$ cat src/rtl/uart_rx_if.sv
// Serial receive bundle for uart_rx: line/enable in, received byte and status pulses out.
// parity_err exists only when RX_PARITY_EN is defined.
interface uart_rx_if;
  logic       rx_en;
  logic       rx;
  logic [7:0] data_out;
  logic       rx_valid;
  logic       frame_err;
  logic       busy;
`ifdef RX_PARITY_EN
  logic       parity_err;

  modport master (output rx_en, rx, input data_out, rx_valid, frame_err, busy, parity_err);
  modport slave  (input rx_en, rx, output data_out, rx_valid, frame_err, busy, parity_err);
`else
  modport master (output rx_en, rx, input data_out, rx_valid, frame_err, busy);
  modport slave  (input rx_en, rx, output data_out, rx_valid, frame_err, busy);
`endif
endinterface

$ cat src/rtl/uart_rx.sv
// 8N1 UART receiver, mid-bit sampling with BAUD_DIV clocks per bit.
// Define RX_PARITY_EN to add an even-parity bit between bit 7 and the stop bit.
module uart_rx #(
  parameter int unsigned BAUD_DIV = 2604
) (
  input logic      clk,
  input logic      reset,
  uart_rx_if.slave bus
);

  localparam int unsigned CNT_W = (BAUD_DIV > 1) ? $clog2(BAUD_DIV) : 1;
  localparam logic [CNT_W-1:0] HALF_LAST = CNT_W'((BAUD_DIV / 2) - 1);
  localparam logic [CNT_W-1:0] BIT_LAST  = CNT_W'(BAUD_DIV - 1);

  typedef enum logic [2:0] {
    S_IDLE   = 3'd0,
    S_START  = 3'd1,
    S_DATA   = 3'd2,
    S_PARITY = 3'd3,
    S_STOP   = 3'd4
  } state_e;

  state_e           state_q;
  logic [CNT_W-1:0] cnt_q;
  logic [2:0]       idx_q;
  logic [7:0]       shift_q;
  logic [7:0]       data_out_q;
  logic             rx_valid_q;
  logic             frame_err_q;
  logic             busy_q;
  logic             armed_q;
  logic             par_ok_q;
  logic             parity_err_q;
  logic             sync1_q;
  logic             sync2_q;
  logic             rx_s;
  logic             half_hit;
  logic             bit_hit;

  // Two-flop synchronizer; idles high out of reset
  always_ff @(posedge clk or negedge reset) begin
    if (!reset) begin
      sync1_q <= 1'b1;
      sync2_q <= 1'b1;
    end else begin
      sync1_q <= bus.rx;
      sync2_q <= sync1_q;
    end
  end

  assign rx_s     = sync2_q;
  assign half_hit = (cnt_q == HALF_LAST);
  assign bit_hit  = (cnt_q == BIT_LAST);

  // armed_q blocks a new start after a framing error until the line is seen high (break)
  always_ff @(posedge clk or negedge reset) begin
    if (!reset) begin
      state_q      <= S_IDLE;
      cnt_q        <= '0;
      idx_q        <= 3'd0;
      shift_q      <= 8'h00;
      data_out_q   <= 8'h00;
      rx_valid_q   <= 1'b0;
      frame_err_q  <= 1'b0;
      parity_err_q <= 1'b0;
      busy_q       <= 1'b0;
      armed_q      <= 1'b0;
      par_ok_q     <= 1'b0;
    end else begin
      rx_valid_q   <= 1'b0;
      frame_err_q  <= 1'b0;
      parity_err_q <= 1'b0;
      if (!bus.rx_en) begin
        state_q <= S_IDLE;
        busy_q  <= 1'b0;
        cnt_q   <= '0;
        idx_q   <= 3'd0;
      end else begin
        case (state_q)
          S_IDLE: begin
            if (rx_s) begin
              armed_q <= 1'b1;
            end else if (armed_q) begin
              state_q <= S_START;
              cnt_q   <= '0;
              busy_q  <= 1'b1;
            end
          end
          S_START: begin
            if (half_hit) begin
              cnt_q <= '0;
              idx_q <= 3'd0;
              if (rx_s) begin
                state_q <= S_IDLE;
                busy_q  <= 1'b0;
              end else begin
                state_q <= S_DATA;
              end
            end else begin
              cnt_q <= cnt_q + CNT_W'(1);
            end
          end
          S_DATA: begin
            if (bit_hit) begin
              cnt_q   <= '0;
              shift_q <= {rx_s, shift_q[7:1]};
              idx_q   <= idx_q + 3'd1;
              if (idx_q == 3'd7) begin
`ifdef RX_PARITY_EN
                state_q <= S_PARITY;
`else
                state_q <= S_STOP;
`endif
              end
            end else begin
              cnt_q <= cnt_q + CNT_W'(1);
            end
          end
          S_PARITY: begin
            if (bit_hit) begin
              cnt_q    <= '0;
              par_ok_q <= ~(^{rx_s, shift_q});
              state_q  <= S_STOP;
            end else begin
              cnt_q <= cnt_q + CNT_W'(1);
            end
          end
          S_STOP: begin
            if (bit_hit) begin
              cnt_q   <= '0;
              state_q <= S_IDLE;
              busy_q  <= 1'b0;
              if (!rx_s) begin
                frame_err_q <= 1'b1;
                armed_q     <= 1'b0;
              end
`ifdef RX_PARITY_EN
              else if (!par_ok_q) begin
                parity_err_q <= 1'b1;
              end
`endif
              else begin
                data_out_q <= shift_q;
                rx_valid_q <= 1'b1;
              end
            end else begin
              cnt_q <= cnt_q + CNT_W'(1);
            end
          end
          default: begin
            state_q <= S_IDLE;
            busy_q  <= 1'b0;
          end
        endcase
      end
    end
  end

  assign bus.data_out  = data_out_q;
  assign bus.rx_valid  = rx_valid_q;
  assign bus.frame_err = frame_err_q;
  assign bus.busy      = busy_q;
`ifdef RX_PARITY_EN
  assign bus.parity_err = parity_err_q;
`endif

endmodule

$ cat src/flat_wrapper.sv
// flat-port wrapper written by rule: the top's interface ports become plain ports
module uart_rx_flat 
#(
  parameter int unsigned BAUD_DIV = 2604
)
  (clk, reset, bus_rx_en, bus_rx, bus_data_out, bus_rx_valid, bus_frame_err, bus_busy);
  uart_rx_if bus_i ();
  input logic clk;
  input logic reset;
  input wire logic [$bits(bus_i.rx_en)-1:0] bus_rx_en;
  input wire logic [$bits(bus_i.rx)-1:0] bus_rx;
  output wire logic [$bits(bus_i.data_out)-1:0] bus_data_out;
  output wire logic [$bits(bus_i.rx_valid)-1:0] bus_rx_valid;
  output wire logic [$bits(bus_i.frame_err)-1:0] bus_frame_err;
  output wire logic [$bits(bus_i.busy)-1:0] bus_busy;
  assign bus_i.rx_en = bus_rx_en;
  assign bus_i.rx = bus_rx;
  assign bus_data_out = bus_i.data_out;
  assign bus_rx_valid = bus_i.rx_valid;
  assign bus_frame_err = bus_i.frame_err;
  assign bus_busy = bus_i.busy;
  uart_rx #(.BAUD_DIV(BAUD_DIV)) u_core (.clk(clk), .reset(reset), .bus(bus_i));
endmodule
$ cat config.mk
export PLATFORM = ihp-sg13g2
export DESIGN_NAME = uart_rx_flat
export DESIGN_NICKNAME = d
export VERILOG_FILES = /design/src/rtl/uart_rx_if.sv /design/src/rtl/uart_rx.sv /design/src/flat_wrapper.sv
export SDC_FILE = /design/constraint.sdc
export NUM_CORES = 1
export LEC_CHECK = 0
export ABC_AREA = 1
export BUFFER_PORTS_ARGS = -buffer_cell sg13g2_buf_1
export CAP_MARGIN = 25
export CELL_PAD_IN_SITES_DETAIL_PLACEMENT = 1
export CELL_PAD_IN_SITES_GLOBAL_PLACEMENT = 2
export CORE_ASPECT_RATIO = 0.5
export CORE_MARGIN = 25
export CORE_UTILIZATION = 37
export CTS_BUF_LIST = sg13g2_buf_2
export CTS_CLUSTER_DIAMETER = 120
export DETAILED_ROUTE_END_ITERATION = 10
export PLACE_DENSITY_LB_ADDON = 0.1
export SYNTH_ARGS = -nofsm -noshare
export SYNTH_HDL_FRONTEND = slang
export SYNTH_SLANG_ARGS = --single-unit
$ cat constraint.sdc
create_clock -name clk -period 1 [get_ports clk]
set_clock_uncertainty 0.05 [all_clocks]
set_input_delay 0.2 -clock clk [delete_from_list [all_inputs] [get_ports clk]]
set_output_delay 0.2 -clock clk [all_outputs]
set_load 0.02 [all_outputs]
# Word-level counts from Yosys, hierarchy flattened
# Index checks and enable logic that the tools add are counted.
[op_classes]
n_addsub = 2
mul = 0
div_mod_pow = 0
magnitude_cmp = 0
n_eq_ne = 21
shifts = 0
muxes = 39
bitwise = 0
n_reduce_logical = 11
[ops]
columns = ["op", "n"]
rows = [
  ["two-way mux 12 bit", 5],
  ["case mux 12 bit (3 select lines)", 1],
  ["two-way mux 3 bit", 11],
  ["!= test 3 x 2 -> 1 bit (second input constant)", 7],
  ["two-way mux 1 bit", 17],
  ["case mux 3 bit (5 select lines)", 1],
  ["adder 12 x 1 -> 12 bit (second input constant)", 1],
  ["equality test 12 x 11 -> 1 bit (second input constant)", 1],
  ["equality test 12 bit (second input constant)", 1],
  ["AND reduction 3 bit", 3],
  ["AND reduction 7 bit", 1],
  ["equality test 3 x 2 -> 1 bit (second input constant)", 2],
  ["equality test 3 bit (second input constant)", 2],
  ["case mux 3 bit (2 select lines)", 1],
  ["AND reduction 6 bit", 1],
  ["AND reduction 5 bit", 1],
  ["!= test 2 x 1 -> 1 bit (second input constant)", 2],
  ["!= test 2 bit (second input constant)", 2],
  ["!= test 4 x 2 -> 1 bit (second input constant)", 1],
  ["case mux 1 bit (4 select lines)", 1],
  ["AND reduction 4 bit", 1],
  ["adder 3 x 1 -> 3 bit (second input constant)", 1],
  ["equality test 3 x 1 -> 1 bit (second input constant)", 1],
  ["zero test 3 bit", 1],
  ["7 further kinds", 7],
]
[word_totals]
regBits = 40
latchBits = 0
ramBits = 0
rom_bits = 0
in_bits = 4
out_inout_bits = 11
elab_cells = 84
memories = 0

# Logic depth before layout (Yosys ltp)
# Gate-level depths: netlist (run 1).
[logic_depth]
ltp_word = 5
mapped_depth = 11
mapped_depth_nobuf = 11

# Worst setup path after synthesis (run 1)
# OpenSTA, ideal clock, no wires.
[synth_timing]
kind = "flip-flop to flip-flop"
from = "register u_core.cnt_q[2]"
to = "register u_core.cnt_q[10]"
setup_ps = 121
t_arrival_ps = 869
required_time_ps = 829
slack_ps = -40
stages_incl_launch_ff = 9
n_path_buf = 0
period_less_slack_ps = 1040
path_cell_list = "dfrbpq_1 nand2_2 inv_2 nand4_1 nor3_2 nand2_1 inv_1 nor2_1 a21oi_2"
[synth_between]
elab_chain_cells = 4
elab_cells_between_ends = 7
classes_between = "1 x add/sub; 2 x eq/ne; 4 x mux"
[synth_lines]
columns = ["element", "line_no", "source"]
rows = [
  ["start: declaration", "uart_rx.sv:24", "logic [CNT_W-1:0] cnt_q;"],
  ["start signal: assignment", "uart_rx.sv:100", "cnt_q <= cnt_q + CNT_W'(1);"],
  ["start signal: assignment", "uart_rx.sv:116", "cnt_q <= cnt_q + CNT_W'(1);"],
  ["start signal: assignment", "uart_rx.sv:125", "cnt_q <= cnt_q + CNT_W'(1);"],
  ["adder 12 x 1 -> 12 bit, or another cell as far along", "--", ""],
  ["two-way mux 12 bit (on tied branches)", "--", ""],
  ["case mux 12 bit (3 select lines) *", "uart_rx.sv:79", "case (state_q)"],
  ["two-way mux 12 bit *", "uart_rx.sv:73", "if (!bus.rx_en) begin"],
]
# Every way passes the cells marked *; elsewhere a longest branch is shown, timed or not.
# A chain may end at the register's enable or synchronous reset.

# Final worst setup path (run 1)
[layout_timing]
from = "register u_core.cnt_q[2]"
to = "register u_core.cnt_q[9]"
# Same word-level chain as after synthesis.

==> results of run 1 <==
==> state kept, by name (all words and copies together) (netlist names), 3 cells and up <==
register	flops
u_core.state_q	3
u_core.bus.data_out	8
u_core.cnt_q	12
u_core.idx_q	3
u_core.shift_q	8
==> layout make-up <==
type                    instances  share of cell area (%)
clock buffers                  16                    2.94
inverters                      32                    4.15
multi-input cells             155                    32.0
flip-flops and latches         40                    40.1
repair buffers                117                    20.8
==> power groups by stage <==
stage	Clock (W)	Combinational, W	Sequential [W]
floorplan	0	0.000391	0.00238
global placement	0	0.000735	0.00238
detailed placement	0	0.000747	0.00238
CTS	0.000720	0.000935	0.00233
global route	0.000781	0.00115	0.00234
finish	0.000694	0.00104	0.00234
==> through the flow <==
stage | hold slack, ns | setup WS [ns]
floorplan | 0.134 | -0.0179
global placement | 0.134 | -0.169
detailed placement | 0.136 | -0.197
CTS | 0.143 | -0.168
global route | 0.136 | -0.293
finish | 0.152 | -0.188
==> what timing repair did <==
action | 4_1_cts | 5_1_grt
hold endpoints to repair | 1 | 0
setup buffers | 22 | 16
hold buffers | 1 | 0
pin swaps | 11 | 19
endpoints found under the setup margin | 36 | 38
gates resized for setup | 32 | 22
==> placed cells by master, fill, tap and decap left out, types with 2 or more instances in the layout <==
cell      synthesis  layout
inv_2             3       8
a21oi_1          12       7
nor2_2            8      17
inv_1            26      21
nor2b_2           3       3
nand2_1          42      37
buf_8             0       6
nand2b_1          3       3
nand2_2           7      12
buf_4             2       7
buf_1             0      93
o21ai_1          22      22
buf_2             0      26
nor4_2            2       3
nand3b_1          2       2
nor3_2            2      11
nand2b_2          2       2
a21oi_2           1       6
inv_4             3       3
nand3_1          10      10
nand4_1           5       5
nor2_1           18       9
dfrbpq_1         40      28
dfrbpq_2          0      12
==> cell families (layout without fill, tap and decap cells) <==
| group | count (synthesis) | count (layout) | synth area share (%) |
|---|---|---|---|
| and+or+nand+nor | 117 | 117 | 29.4 |
| xor gates and xnor gates | 1 | 1 | 0.402 |
| muxes | 1 | 1 | 0.502 |
| AOI/OAI and AO/OA | 36 | 36 | 9.24 |
| DFF | 40 | 40 | 54.2 |
| buffers and inverters | 34 | 165 | 6.23 |
==> worst paths after layout <==
kind | from | end | slack, ns | cells past startpoint
max | u_core.cnt_q[2] | u_core.cnt_q[9] | -0.19 | 8
min | u_core.sync1_q | u_core.rx_s | 0.15 | 0
max reg2reg | u_core.cnt_q[2] | u_core.cnt_q[9] | -0.19 | 8
min reg2reg | u_core.sync1_q | u_core.rx_s | 0.15 | 0
max in group asynchronous | reset | u_core.state_q[0] | 0.46 | 3
min in group asynchronous | reset | u_core.cnt_q[7] | 0.16 | 2
==> metal layers <==
layer,vias up,global-route usage [%]
Metal5,-,0
Metal2,842,11.9
Metal3,6,7.46
Metal4,0,0
Metal1,1039,-
==> impl_metrics.tcl, run 1 <==
set metrics [dict create \
    ys_seq_area_share_pct 54.2 \
    ff_latch_area_sq_um 1980 \
    slew_headroom_pct 92.5 \
    synthTopCellsByArea "dfrbpq_1, nand2_1, o21ai_1" \
    dieHeight_um 120 \
    worstPathMaxFanout 5 \
    start_util_pct 38.1 \
    synth_top_cell_area_share_pct 54.2 \
    drt_iter0_drc 63 \
    clkPwrFrac_pct 17.1 \
    highest_layer "Metal4" \
    grt_max_degree 9 \
    cp_common_cell "nor3_2" \
    min_period_over_period_pct 119 \
    antenna_found_initial 0 \
    crit_family "simple AND/OR/NAND/NOR gates" \
    nWellTaps 0 \
    multi_input_area_sq_um 1580 \
    metal2Wirelength_um 4230 \
    place_inst 310 \
    first_pass_iters 4 \
    cp_data_arrival_time_ns 1.29 \
    hp-class "reg2reg" \
    clock_latency_ns 0.27 \
    ant_nets 0 \
    utilization_pct 52.1 \
    p_sw_w 0.000987 \
    slowest_stage "dfrbpq_2" \
    yosysMostFrequentCell "nand2_1" \
    layout-drive-gt1-share_pct 32.2 \
    wl_per_cell_um 21.1 \
    end_kind "flip-flop" \
    synth_area_sq_um 3610 \
    vias_per_cell 5.24 \
    max_cap_viol_count 0 \
    powerDensity_nw_per_um2 824 \
    critPathKind "reg2reg" \
    hpwl_um 5530 \
    drt-total-wl_um 7590 \
    cts-root-buf "buf_2" \
    crit_chain "nand2_2 > buf_2 > inv_2 > nand4_1 > nor3_2 > buf_1 > nor2_2 > nor3_2" \
    setup_ws_ns -0.188 \
    ys_ff_latch 40 \
    worst-path-buf-inv 3 \
    layout.nets 359 \
    die_area_sq_um 22700 \
    tns_ns -4.78 \
    synthesis.nets 233 \
    rsz0062_at_grt "yes" \
    nFillCells 669 \
    clock.fmax_mhz 842 \
    dpl_cell_area_sq_um 4270 \
    finalSetupViolCount 36 \
    via_count 1887 \
    gp_congestion 0.460 \
    synth_top_flop_cell "dfrbpq_1" \
    cts_tree "done" \
    clk_pin_slew_ns 0.08 \
    rows 18 \
    numCtsBuffers 9 \
    cp-start-kind "flip-flop" \
    netlist_top_cells_count "nand2_1, dfrbpq_1, inv_1, o21ai_1, nor2_1" \
    grt_overflow 0 \
    wl_metal4_um 43 \
    design_power_total_w 0.00407 \
    ir_worst_vdd_uv 7190 \
    drc 0 \
    tightestPinTransition_ns 0.189 \
    port_buffers 14 \
    power_frac_comb_pct 25.5 \
    io_pins 15 \
    internal-power_w 0.00308 \
    grt_pass1_vias 2031 \
    final_max_slew_viol_count 0 \
    switching_share_pct 24.3 \
    fin_cells 360 \
    crit_required_ns 1.10 \
    synth_top_cell_by_area "dfrbpq_1" \
    syn2layout_area_growth_pct 36.7 \
    drv_fanout 0 \
    clock_sinks 40 \
    core_region_area_sq_um 9470 \
    final_area_sq_um 4940 \
    cpPeakStageDelay_ns 0.23 \
    violations "setup timing" \
    grt_use_total_pct 4.70 \
    status "finished, violations left" \
    clockBufferDepth 2 \
    synth.distinct_cells 26 \
    hold_viol_final 0 \
    yosys_warnings 1 \
    syn_avg_cell_area_sq_um 15.8 \
    layout_min_cycle_time_ns 1.19 \
    leakage_nw 271 \
    htreeDepth 3 \
    seq_power_share_pct 57.5 \
    wl_metal3_um 3310 \
    diodes 0 \
    syn_inst 229 \
    fp.dieW_um 190 \
    grt_first_pass_wirelength_um 12200 \
]
Power figures use the tool's default switching activity.
==> run 2: changes to the inputs <==
--- a/config.mk
+++ b/config.mk
@@ -12,7 +12,7 @@
 export CELL_PAD_IN_SITES_GLOBAL_PLACEMENT = 2
 export CORE_ASPECT_RATIO = 0.5
 export CORE_MARGIN = 25
-export CORE_UTILIZATION = 37
+export CORE_UTILIZATION = 40
 export CTS_BUF_LIST = sg13g2_buf_2
 export CTS_CLUSTER_DIAMETER = 120
 export DETAILED_ROUTE_END_ITERATION = 10
==> constraint.sdc (replaced) <==
create_clock -name clk -period 1.3 [get_ports clk]
set_clock_uncertainty 0.05 [all_clocks]
set_input_delay 0.26 -clock clk [delete_from_list [all_inputs] [get_ports clk]]
set_output_delay 0.26 -clock clk [all_outputs]
set_load 0.02 [all_outputs]
==> run 2 against run 1 <==
Net effect:
- clock-buffer cell count shrank 7
- via count shrank 13%
- sequential power shrank 23%
- sequential share of layout area grew 9.6 points
- the run now ends clean
- cell count shrank 24%
- final area shrank 20%
- utilization shrank 6.1 points
- maximum frequency grew 0.81%
==> impl_metrics.tcl, run 2 (synthesis results as in run 1) <==
set metrics [dict create \
    io_pins 15 \
    clk_pin_slew_ns 0.06 \
    final_cell_mix "nand2_1, dfrbpq_1, buf_1, inv_1, o21ai_1" \
    layout_min_cycle_time_ns 1.18 \
    worstPathMaxFanout 4 \
    layout.nets 278 \
    gp_congestion 0.457 \
    grt_max_degree 9 \
    drc 0 \
    layout-drive-gt1-share_pct 19.5 \
    hpwl_um 5100 \
    fp.dieW_um 184 \
    cts-root-buf "buf_2" \
    cts_tree "done" \
    final_common_cell "nand2_1" \
    leakage_nw 275 \
    port_buffers 14 \
    wl_per_cell_um 23.8 \
    slowest_stage "dfrbpq_1" \
    htreeDepth 3 \
    largest_reg_flops 12 \
    nFillCells 618 \
    clock_sinks 40 \
    hp-class "in2reg" \
    min_period_over_period_pct 90.6 \
    core_region_area_sq_um 8610 \
    start_util_pct 42.0 \
    powerDensity_nw_per_um2 666 \
    cp-start-kind "flip-flop" \
    tightestPinTransition_ns 0.236 \
    nWellTaps 0 \
    grt_overflow 0 \
    crit_chain "nor2_2 > inv_1 > nor2_2 > inv_1 > nor2_2 > nand2_2 > nand2_1 > nand2b_1 > a22oi_1" \
    final_max_slew_viol_count 0 \
    slew_headroom_pct 90.6 \
    cp_common_cell "nor2_2" \
    rsz0062_at_grt "yes" \
    dieHeight_um 117 \
    die_area_sq_um 21600 \
    drv_fanout 0 \
    cpPeakStageDelay_ns 0.22 \
    grt_pass1_vias 1749 \
    numCtsBuffers 9 \
    hold_viol_final 0 \
    grt_use_total_pct 4.46 \
    crit_required_ns 1.37 \
    hold_ws_ns 0.0580 \
    cts-hold-fix-buffers 0 \
    max_cap_viol_count 0 \
    finalSetupViolCount 0 \
    clock_latency_ns 0.25 \
    utilization_pct 46.1 \
    via_count 1635 \
    critPathKind "reg2reg" \
    end_kind "flip-flop" \
    status "completed" \
    largest_register "u_core.cnt_q" \
    first_pass_iters 4 \
    ff_latch_area_sq_um 1970 \
    ir_worst_vdd_uv 3330 \
    antenna_found_initial 0 \
    diodes 0 \
    ant_nets 0 \
    clockBufferDepth 2 \
    syn2layout_area_growth_pct 9.79 \
    drt-total-wl_um 6480 \
    multi_input_area_sq_um 1440 \
    rows 17 \
    drt_iter0_drc 67 \
    cp_data_arrival_time_ns 1.25 \
    clock.fmax_mhz 849 \
    grt_first_pass_wirelength_um 10800 \
    vias_per_cell 6.01 \
]
[run 2: cell count changes in the layout (fill, tap and decap cells not counted), moves of 6 or more]
cell	change
buf_1	-63
buf_2	-13
nor2_1	+9
nor2_2	-9
nor3_1	+8
nor3_2	-8
buf_8	-6
dfrbpq_1	+6
dfrbpq_2	-6
[run 2: final timing paths]
kind                                   startpoint                     end  slack [ns]  cells after the start
worst max-delay path            u_core.state_q[2]         u_core.cnt_q[4]        0.12                      9
min in group asynchronous                   reset  u_core.bus.data_out[1]        0.41                      2
worst max register to register  u_core.state_q[2]         u_core.cnt_q[4]        0.12                      9
max in group asynchronous                   reset         u_core.cnt_q[7]        0.63                      2
worst min-delay path                       bus_rx          u_core.sync1_q        0.06                      2
worst min register to register     u_core.sync1_q             u_core.rx_s        0.15                      0
[run 2: power breakdown]
part / internal (W) / switching [W]
combinational: 0.000142 / 0.000299
sequential: 0.00175 / 0.0000513
clock: 0.000136 / 0.000260
[run 2: critical path: cells and delay by family (launching register included)]
family                 cells  cell delay, ns
DFF                        1            0.22
AOI/OAI and AO/OA          1            0.09
buffers and inverters      2            0.14
and+or+nand+nor            6            0.54
[run 2: area by class of cell]
cell class | instances | area share (%)
timing repair buffer | 36 | 7.14
clock buffer | 9 | 2.06
inverter | 32 | 4.94
multi-input combinational | 155 | 36.2
sequential | 40 | 49.7
[run 2: metrics by stage]
step                worst slack (ns)  std cells  TNS (ns)  power, W  instance area [sq um]
floorplan                      0.260        229         0   0.00213                   3610
global route                 -0.0336        272   -0.0838   0.00278                   3970
CTS                           0.0601        269         0   0.00266                   3910
finish                         0.122        272         0   0.00264                   3970
detailed placement          -0.00174        260  -0.00174   0.00227                   3830
global placement              0.0367        260         0   0.00227                   3830
[run 2: timing repair]
| action | in CTS | in global routing |
|---|---|---|
| resized for setup | 0 | 10 |
| setup buffers | 0 | 3 |
| endpoints found under the setup margin | 0 | 27 |
[run 2: layer usage]
metal   vias to the layer above  wire (um)  track usage (%)
Metal1                      868          -                -
Metal2                      749       3400             10.5
Metal3                       18       3010             7.62
Metal4                        0         63                0
Metal5                        -          0                0
